$ cat config.mk
export PLATFORM = ihp-sg13g2
export DESIGN_NAME = uart_tx_ctrl
export DESIGN_NICKNAME = d
export VERILOG_FILES = /design/src/rtl/uart_tx_ctrl.sv
export SDC_FILE = /design/constraint.sdc
export NUM_CORES = 1
export LEC_CHECK = 0
export BUFFER_PORTS_ARGS = -buffer_cell sg13g2_buf_2
export CAP_MARGIN = 20
export CORE_MARGIN = 30
export CORE_UTILIZATION = 47
export DETAILED_ROUTE_END_ITERATION = 6
export GPL_TIMING_DRIVEN = 0
export PLACE_DENSITY = 0.74
export SETUP_SLACK_MARGIN = 0.3
export SYNTH_ARGS = -nofsm -noshare
export SYNTH_HDL_FRONTEND = slang
export SYNTH_SLANG_ARGS = --single-unit
$ cat constraint.sdc
create_clock -name clk -period 1.5 [get_ports clk]
set_clock_uncertainty 0.1 [all_clocks]
set_input_delay 0.3 -clock clk [delete_from_list [all_inputs] [get_ports clk]]
set_output_delay 0.3 -clock clk [all_outputs]
set_load 0.05 [all_outputs]
$ cat src/rtl/uart_tx_ctrl.sv
// uart_tx_ctrl: transmit-side UART sequencer.
// Serialises one frame per accepted byte: start bit, DBIT data bits (LSB
// first), optional even-parity bit, then SB_TICK oversampled stop ticks.
// Each bit lasts 16 ticks of the external 16x baud tick (s_tick).
// Drives baud_en so the baud generator runs only while a frame is in flight.
// Optional feature: define UART_TX_PARITY_EN to add the even-parity bit.
module uart_tx_ctrl #(
   parameter int DBIT    = 8,
   parameter int SB_TICK = 16
) (
   input  logic            clk,
   input  logic            reset_n,
   input  logic            s_tick,
   output logic            baud_en,
   input  logic            tx_valid,
   output logic            tx_ready,
   input  logic [DBIT-1:0] din,
   output logic            tx,
   output logic            tx_busy,
   output logic            tx_done_tick
);

   localparam int NW = (DBIT > 1) ? $clog2(DBIT) : 1;
   localparam logic [NW-1:0] N_LAST    = NW'(DBIT - 1);
   localparam logic [5:0]    S_BIT_END = 6'd15;
   localparam logic [5:0]    S_STOP_END = 6'(SB_TICK - 1);

`ifdef UART_TX_PARITY_EN
   typedef enum logic [2:0] {IDLE, START, DATA, PARITY, STOP} state_t;
`else
   typedef enum logic [2:0] {IDLE, START, DATA, STOP} state_t;
`endif

   state_t          state;
   logic [5:0]      s;
   logic [NW-1:0]   n;
   logic [DBIT-1:0] b;
`ifdef UART_TX_PARITY_EN
   logic            p;
`endif

   // Frame sequencer; tx and status outputs are registered from next-state values
   always_ff @(posedge clk) begin
      if (!reset_n) begin
         state        <= IDLE;
         s            <= '0;
         n            <= '0;
         b            <= '0;
         tx           <= 1'b1;
         tx_ready     <= 1'b1;
         tx_busy      <= 1'b0;
         tx_done_tick <= 1'b0;
         baud_en      <= 1'b0;
`ifdef UART_TX_PARITY_EN
         p            <= 1'b0;
`endif
      end else begin
         tx_done_tick <= 1'b0;
         case (state)
            IDLE: begin
               tx      <= 1'b1;
               baud_en <= 1'b0;
               tx_busy <= 1'b0;
               if (tx_valid && tx_ready) begin
                  b        <= din;
                  s        <= '0;
                  state    <= START;
                  tx       <= 1'b0;
                  tx_ready <= 1'b0;
                  tx_busy  <= 1'b1;
                  baud_en  <= 1'b1;
`ifdef UART_TX_PARITY_EN
                  p        <= ^din;
`endif
               end else begin
                  // ready rises one cycle after STOP exits, never during the done pulse
                  tx_ready <= 1'b1;
               end
            end
            START: begin
               if (s_tick) begin
                  if (s == S_BIT_END) begin
                     s     <= '0;
                     n     <= '0;
                     state <= DATA;
                     tx    <= b[0];
                  end else begin
                     s <= s + 6'd1;
                  end
               end
            end
            DATA: begin
               if (s_tick) begin
                  if (s == S_BIT_END) begin
                     s <= '0;
                     b <= {1'b0, b[DBIT-1:1]};
                     if (n == N_LAST) begin
`ifdef UART_TX_PARITY_EN
                        state <= PARITY;
                        tx    <= p;
`else
                        state <= STOP;
                        tx    <= 1'b1;
`endif
                     end else begin
                        n  <= n + NW'(1);
                        tx <= b[1];
                     end
                  end else begin
                     s <= s + 6'd1;
                  end
               end
            end
`ifdef UART_TX_PARITY_EN
            PARITY: begin
               if (s_tick) begin
                  if (s == S_BIT_END) begin
                     s     <= '0;
                     state <= STOP;
                     tx    <= 1'b1;
                  end else begin
                     s <= s + 6'd1;
                  end
               end
            end
`endif
            STOP: begin
               if (s_tick) begin
                  if (s == S_STOP_END) begin
                     s            <= '0;
                     state        <= IDLE;
                     tx           <= 1'b1;
                     tx_done_tick <= 1'b1;
                     baud_en      <= 1'b0;
                     tx_busy      <= 1'b0;
                  end else begin
                     s <= s + 6'd1;
                  end
               end
            end
            default: begin
               state    <= IDLE;
               tx       <= 1'b1;
               tx_ready <= 1'b1;
               tx_busy  <= 1'b0;
               baud_en  <= 1'b0;
            end
         endcase
      end
   end

endmodule

# == Word-level counts from Yosys, hierarchy flattened ==
# Index checks and enable logic that the tools add are counted.
# Widths: inputs -> output; s select.
# word_totals
wordCells,76
input_bits,12
out_inout_bits,5
reg_bits,24
memories,0
ramBits,0
mem_bits_ro,0
latch_bits,0
# classes
n_bitwise,1
n_div,0
n_reduce_logical,14
muxes,36
mul,0
n_lt_le_gt_ge,0
n_shift,0
eq_ne,15
add_sub_neg,2
# ops
cell,count
$mux 3,11
$mux 8,3
$mux 6,3
$ne 2x2->1 const B,9
$pmux 8 s2,1
$mux 1,12
$pmux 3 s4,1
$pmux 6 s2,1
$reduce_and 6->1,2
$reduce_and 3->1,3
$reduce_and 8->1,1
$add 6x1->6 const B,1
$eq 3x2->1 const B,2
$eq 6x4->1 const B,1
$pmux 3 s2,1
$reduce_bool 2->1,3
$pmux 1 s4,1
$reduce_and 4->1,1
$add 3x1->3 const B,1
$eq 3x1->1 const B,1
$eq 3x3->1 const B,1
$logic_not 3->1,1
$pmux 1 s3,1
$reduce_or 3->1,1
other kinds (5),5

# == Depth between registers and ports, before layout ==
# Gate-level depths: netlist of run 1.
# depth
depth_word,5
mapped_depth,6
ltp_nobuf,4

# == Least setup slack after synthesis of run 1 ==
# Ideal clock, no wire load.
# synth_timing
kind,register to register
from,reg s[2]
to,reg b[1]
t_required_ns,1.262
period_less_slack_ns,1.102
setup_slack_ns,0.398
arrival_ns,0.864
stages_incl_launch_ff,7
setup_ns,0.138
n_path_buf,2
path_cell_list,dfrbpq_1 > and4_1 > buf_4 > and4_1 > buf_8 > nor2_2 > a221oi_1
# synth_between
elab_chain_len,3
# synth_rtl
item,line,text
start: declaration,35,logic [5:0] s;
start signal: assignment,88,s <= s + 6'd1;
start signal: assignment,110,s <= s + 6'd1;
start signal: assignment,137,s <= s + 6'd1;
$eq 6x4->1,94,if (s == S_BIT_END) begin
$ne 2x2->1 (no line),-,
$reduce_and 4->1 (no line),-,
end signal: assignment,65,b <= din;
end signal: assignment,96,"b <= {1'b0, b[DBIT-1:1]};"
end: declaration,37,logic [DBIT-1:0] b;
# Every way passes these cells.
# A chain may end at the register's enable or synchronous reset.

# == Worst setup path after layout of run 1 ==
# layout_timing
from,reg s[3]
to,reg b[2]
# Same word-level chain as after synthesis.

==> results.json, run 1 <==
{
  "drv_fanout": 0,
  "numCtsBuffers": 5,
  "place_hpwl_microns": 3220,
  "vias": 1136,
  "finish.utilization": 0.606,
  "final_hold_viol_count": 0,
  "ctsRootBufferMaster": "buf_2",
  "crit_arrival_ns": 1.17,
  "fin_crit_ns": 1.21,
  "die_h_microns": 129,
  "grt_usage": 0.0374,
  "final_common_cell": "buf_2",
  "clockBufferDepth": 2,
  "route.detailed.drc": 0,
  "ys_seq_area_frac": 0.498,
  "worstPathMaxFanout": 7,
  "coreArea_sq_um": 4700,
  "worstHoldStart": "din[7]",
  "yosysTopAreaCell": "dfrbpq_1",
  "yosys.area.top_type_share": 0.498,
  "crit_path_start_kind": "flop",
  "ys.flop_type": "dfrbpq_1",
  "antenna_found_initial": 0,
  "rows": 18,
  "synth.cell_area_sq_um": 2260,
  "layout_common_cells": "25 x buf_2, 23 x tiehi, 18 x o21ai_1, 18 x dfrbpq_1, 14 x inv_1",
  "required_ns": 1.45,
  "final_max_slew_viol_count": 0,
  "drive_gt1_frac": 0.240,
  "synth.area.top_cells": "dfrbpq_1 50%, o21ai_1 7.2%, a221oi_1 5.1%",
  "tns_ns": 0,
  "slowest_stage": "dfrbpq_2",
  "grt-ovfl-total": 0,
  "nNetsFinal": 213,
  "tap_cells": 0,
  "ios": 17,
  "clock_latency_ns": 0.20,
  "htree_levels": 2,
  "first_global_vias": 1109,
  "ir_drop_mv": 3.50,
  "relSlewSlack": 0.895,
  "wl_per_cell_microns": 21.6,
  "dr.first_iter.drc_count": 62,
  "viasPerCell": 5.68,
  "cp_top_family": "simple AND/OR/NAND/NOR gates",
  "cp-end-kind": "flop",
  "criticalPathCategory": "reg -> reg",
  "grt_pass1_wl_microns": 6720,
  "initial_core_util": 0.481,
  "worstHoldPathType": "in -> reg",
  "p_leak_nw": 129,
  "rsz0062_at_grt": "yes",
  "ant_nets": 0,
  "gp_congestion": 0.473,
  "area_growth_pct": 26.0,
  "outcome": "completed",
  "tightestPinTransition_ns": 0.264,
  "ys_ff_latch": 23,
  "synth.distinct_cells": 29,
  "die-area_sq_um": 16700,
  "p_per_area_nw_per_um2": 426,
  "netlist_instances": 138,
  "ys_warn_count": 1,
  "dr.pass1.iters": 4,
  "die_x_microns": 129,
  "setup_viol": 0,
  "cp_num_buf_inv": 3,
  "fmax_mhz": 824,
  "syn_area_per_cell_sq_um": 16.4,
  "drv_cap": 0,
  "worstPathCellList": "and4_1 > buf_8 > and4_1 > buf_8 > buf_16 > nor2_2 > a221oi_1",
  "rr_startpoint": "s[3]",
  "cts_sinks": 23,
  "critPathMaxStageDelay_ns": 0.20,
  "worstSetupStartpoint": "s[3]",
  "period_share": 0.809,
  "clkTransAtPathRegs_ns": 0.07,
  "io_buffer_count": 15,
  "diodes": 0,
  "cts_tree": "done",
  "routed_wl_microns": 4330,
  "grt_max_degree": 9
}
[worst paths after layout]
check                           endpoint  depth (start not counted)  slack, ns
worst min-delay path                b[7]                          3       0.17
worst max register to register      b[2]                          7       0.29
worst max-delay path                b[2]                          7       0.29
worst min register to register      b[4]                          2       0.21
[stage by stage]
| step | power (mW) | setup WS [ns] | cell area, sq um | cells | hold WS (ns) |
|---|---|---|---|---|---|
| floorplan | 0.980 | 0.398 | 2420 | 160 | 0.176 |
| global placement | 1.02 | 0.279 | 2560 | 175 | 0.185 |
| detailed placement | 1.02 | 0.00305 | 2600 | 180 | 0.192 |
| CTS | 1.22 | 0.281 | 2820 | 198 | 0.161 |
| global route | 1.25 | 0.222 | 2850 | 200 | 0.175 |
| finish | 1.22 | 0.286 | 2850 | 200 | 0.170 |
[report_power, final]
group / total (mW) / internal (mW) / switching, mW
Combinational: 0.153 / 0.0585 / 0.0946
Sequential: 0.872 / 0.862 / 0.00957
Clock: 0.191 / 0.0686 / 0.122
Total: 1.22 / 0.989 / 0.226
[worst min-delay path, stage by stage]
cell and delay, ns:
buf_2 0.06, nand3_1 0.04, o21ai_1 0.04
[registers in the layout, summed over array words and instances (netlist names)]
| signal | flops |
|---|---|
| s | 6 |
| tx_done_tick | 1 |
| tx_busy | 1 |
| tx_ready | 1 |
| state | 2 |
| b | 8 |
| n | 3 |
| tx | 1 |
[final cells by class]
| class | count | area, sq um |
|---|---|---|
| Inverter | 13 | 70.8 |
| Fill cell | 256 | 1850 |
| Clock inverter | 1 | 5.44 |
| Multi-Input combinational cell | 93 | 963 |
| Sequential cell | 23 | 1140 |
| Buffer | 8 | 123 |
| Timing Repair Buffer | 34 | 341 |
| Clock buffer | 5 | 45.4 |
| Tie cell | 23 | 167 |
[cell usage after synthesis (2+ instances only)]
master    count
nor3_1        4
and4_1        2
nand3_1       6
nand4_1       5
nand2_1       7
mux2_1        2
nor2b_1       5
buf_1         2
xnor2_1       3
and3_1        2
o21ai_1      18
buf_4         3
inv_1        13
nor2_1        8
and2_1        2
nand2b_1      2
a221oi_1      8
dfrbpq_1     23
a21oi_1      10
buf_8         2
nor2_2        3
[layer usage]
| metal | routed length [microns] | GRT usage |
|---|---|---|
| Metal2 | 2670 | 0.103 |
| Metal4 | 64 | 0 |
| Metal5 | 0 | 0 |
| Metal3 | 1590 | 0.0523 |
[kinds of logic (layout without fill, tap and decap cells)]
| logic type | Yosys count | after routing | synth area share |
|---|---|---|---|
| DFF | 23 | 23 | 0.498 |
| other | 1 | 23 | 0.00321 |
| and+or+nand+nor | 50 | 50 | 0.208 |
| muxes | 2 | 2 | 0.0160 |
| AOI/OAI and AO/OA | 38 | 38 | 0.174 |
| xor gates and xnor gates | 3 | 3 | 0.0192 |
| buffers and inverters | 21 | 61 | 0.0817 |
[timing repair]
| item | in CTS | in global routing |
|---|---|---|
| pin swaps | 7 | 12 |
| resized for setup | 17 | 4 |
| setup buffers | 12 | 2 |
| hold buffers | 0 | 0 |
| endpoints found under the setup margin | 15 | 19 |
No activity file was read; power rests on OpenSTA's default activity.
==> inputs of run 2 (changes only) <==
clock period = 1.2 ns   (was 1.5 ns; I/O delays follow)
==> run 2 against run 1 <==
  * The run now ends with negative setup slack unresolved
  * Sequential power increased by 25%
  * Utilization rose by 9.0 points
  * Wire length rose by 19%
  * Maximum frequency shrank 0.98%
  * Non-clock buffer count increased by 21
  * Final area up 15%
  * Critical path depth fell by 1
  * Cell count grew 12%
  * Clock power grew 41%
  * Worst setup slack lost 0.31 ns
  * Die area stayed put
  * Largest cell class unchanged
==> results.json, run 2 (synthesized netlist as in run 1, its figures left out) <==
{
  "outcome": "complete, but fails checks",
  "violations": "negative setup slack",
  "wl_metal2_microns": 3000,
  "drive_gt1_frac": 0.296,
  "crit_path_start_kind": "flop",
  "fin_area_sq_um": 3270,
  "intPower_mw": 1.32,
  "ant_nets": 0,
  "place_area_sq_um": 2610,
  "vias": 1276,
  "diodes": 0,
  "period_share": 1.02,
  "whs_ns": 0.123,
  "power_frac_seq": 0.669,
  "die_h_microns": 129,
  "tap_cells": 0,
  "largest_reg_flops": 8,
  "swShare": 0.193,
  "first_global_vias": 1271,
  "rsz0062_at_grt": "yes",
  "cp-end-kind": "flop",
  "worstHoldPathType": "in -> reg",
  "rows": 18,
  "fin_cells": 223,
  "metal3_length_microns": 1900,
  "ios": 17,
  "top_regs": "b: 8 flops, s: 6 flops, n: 3 flops",
  "antenna_found_initial": 0,
  "final_common_cell": "buf_1",
  "wl_metal4_microns": 248,
  "dr.first_iter.drc_count": 51,
  "ir_drop_mv": 2.70,
  "p_total_mw": 1.63,
  "finish.utilization": 0.696,
  "fin_crit_ns": 1.23,
  "numCtsBuffers": 5,
  "grt-ovfl-total": 0,
  "layout_common_cells": "28 x buf_1, 25 x buf_2, 23 x tiehi",
  "grt_usage": 0.0430,
  "route.detailed.drc": 0,
  "grt_pass1_wl_microns": 7910,
  "initial_core_util": 0.481,
  "routed_wl_microns": 5150,
  "area_growth_pct": 44.6,
  "fmax_mhz": 816,
  "regMostFlops": "b",
  "nNetsFinal": 234,
  "final_hold_viol_count": 0,
  "p_per_area_nw_per_um2": 498,
  "p_leak_nw": 116,
  "io_buffer_count": 15,
  "final_max_slew_viol_count": 0,
  "drv_fanout": 0,
  "worstPathMaxFanout": 7,
  "cts_sinks": 23,
  "dp_cells": 180,
  "grt_max_degree": 9,
  "viasPerCell": 5.72,
  "htree_levels": 2,
  "place_hpwl_microns": 3040,
  "p_switching_uw": 316,
  "tightestPinTransition_ns": 0.186,
  "die-area_sq_um": 16700,
  "relSlewSlack": 0.926,
  "ctsRootBufferMaster": "buf_2",
  "crit_arrival_ns": 1.18,
  "die_x_microns": 129,
  "drv_cap": 0,
  "setup_viol": 4,
  "comb_power_share": 0.166,
  "setup_slack_ns": -0.0261,
  "clockBufferDepth": 2,
  "wl_per_cell_microns": 23.1,
  "clockPowerShare": 0.165,
  "gp_congestion": 0.489,
  "dr.pass1.iters": 4,
  "clock_latency_ns": 0.20,
  "clkTransAtPathRegs_ns": 0.07,
  "coreArea_sq_um": 4700,
  "criticalPathCategory": "reg -> reg",
  "required_ns": 1.16,
  "cts_tree": "done"
}
run 2: cell type report:
| type | instances | area, sq um |
|---|---|---|
| Fill cell | 215 | 1430 |
| Sequential cell | 23 | 1140 |
| Multi-Input combinational cell | 93 | 987 |
| Timing Repair Buffer | 55 | 691 |
| Tie cell | 23 | 167 |
| Buffer | 8 | 149 |
| Inverter | 13 | 72.6 |
| Clock buffer | 7 | 59.9 |
| Clock inverter | 1 | 5.44 |
run 2: worst paths after layout:
| kind | start | end | slack (ns) | depth (start not counted) |
|---|---|---|---|---|
| worst max-delay path | s[5] | b[6] | -0.03 | 6 |
| worst min-delay path | din[7] | b[7] | 0.12 | 3 |
| worst max register to register | s[5] | b[6] | -0.03 | 6 |
| worst min register to register | b[0] | b[0] | 0.21 | 2 |
run 2: layer usage:
layer   vias to the layer above  part of all wire  track usage
Metal4                        0             0.048     0.000569
Metal3                       45              0.37       0.0585
Metal2                      579              0.58        0.120
Metal5                        -                 0            0
Metal1                      652                 -            -
run 2: worst max-delay path, cell delays in order (launching register included):
cell,delay (ns)
dfrbpq_1,0.24
nor2_2,0.16
and4_1,0.22
buf_8,0.09
buf_16,0.06
nor2_2,0.06
a221oi_1,0.16
run 2: metrics by stage:
stage	setup TNS (ns)	worst slack (ns)
global placement	0	0.0431
finish	-0.0740	-0.0261
floorplan	0	0.125
detailed placement	-2.68	-0.315
CTS	-0.0123	-0.0123
global route	-0.879	-0.0815
run 2: power groups by stage:
stage | clock (mW) | sequential (mW) | combinational (mW)
2_1_floorplan | 0 | 1.12 | 0.103
3_3_place_gp | 0 | 1.11 | 0.165
3_5_place_dp | 0 | 1.11 | 0.171
4_1_cts | 0.272 | 1.09 | 0.242
5_1_grt | 0.302 | 1.09 | 0.292
6_report | 0.269 | 1.09 | 0.271
run 2: repair_timing:
| action | 4_1_cts | 5_1_grt |
|---|---|---|
| pin swaps | 17 | 12 |
| hold buffers | 0 | 0 |
| setup buffers | 31 | 4 |
| endpoints found under the hold margin | 0 | 0 |
| setup endpoints to repair | 27 | 28 |
| gates resized for setup | 38 | 10 |
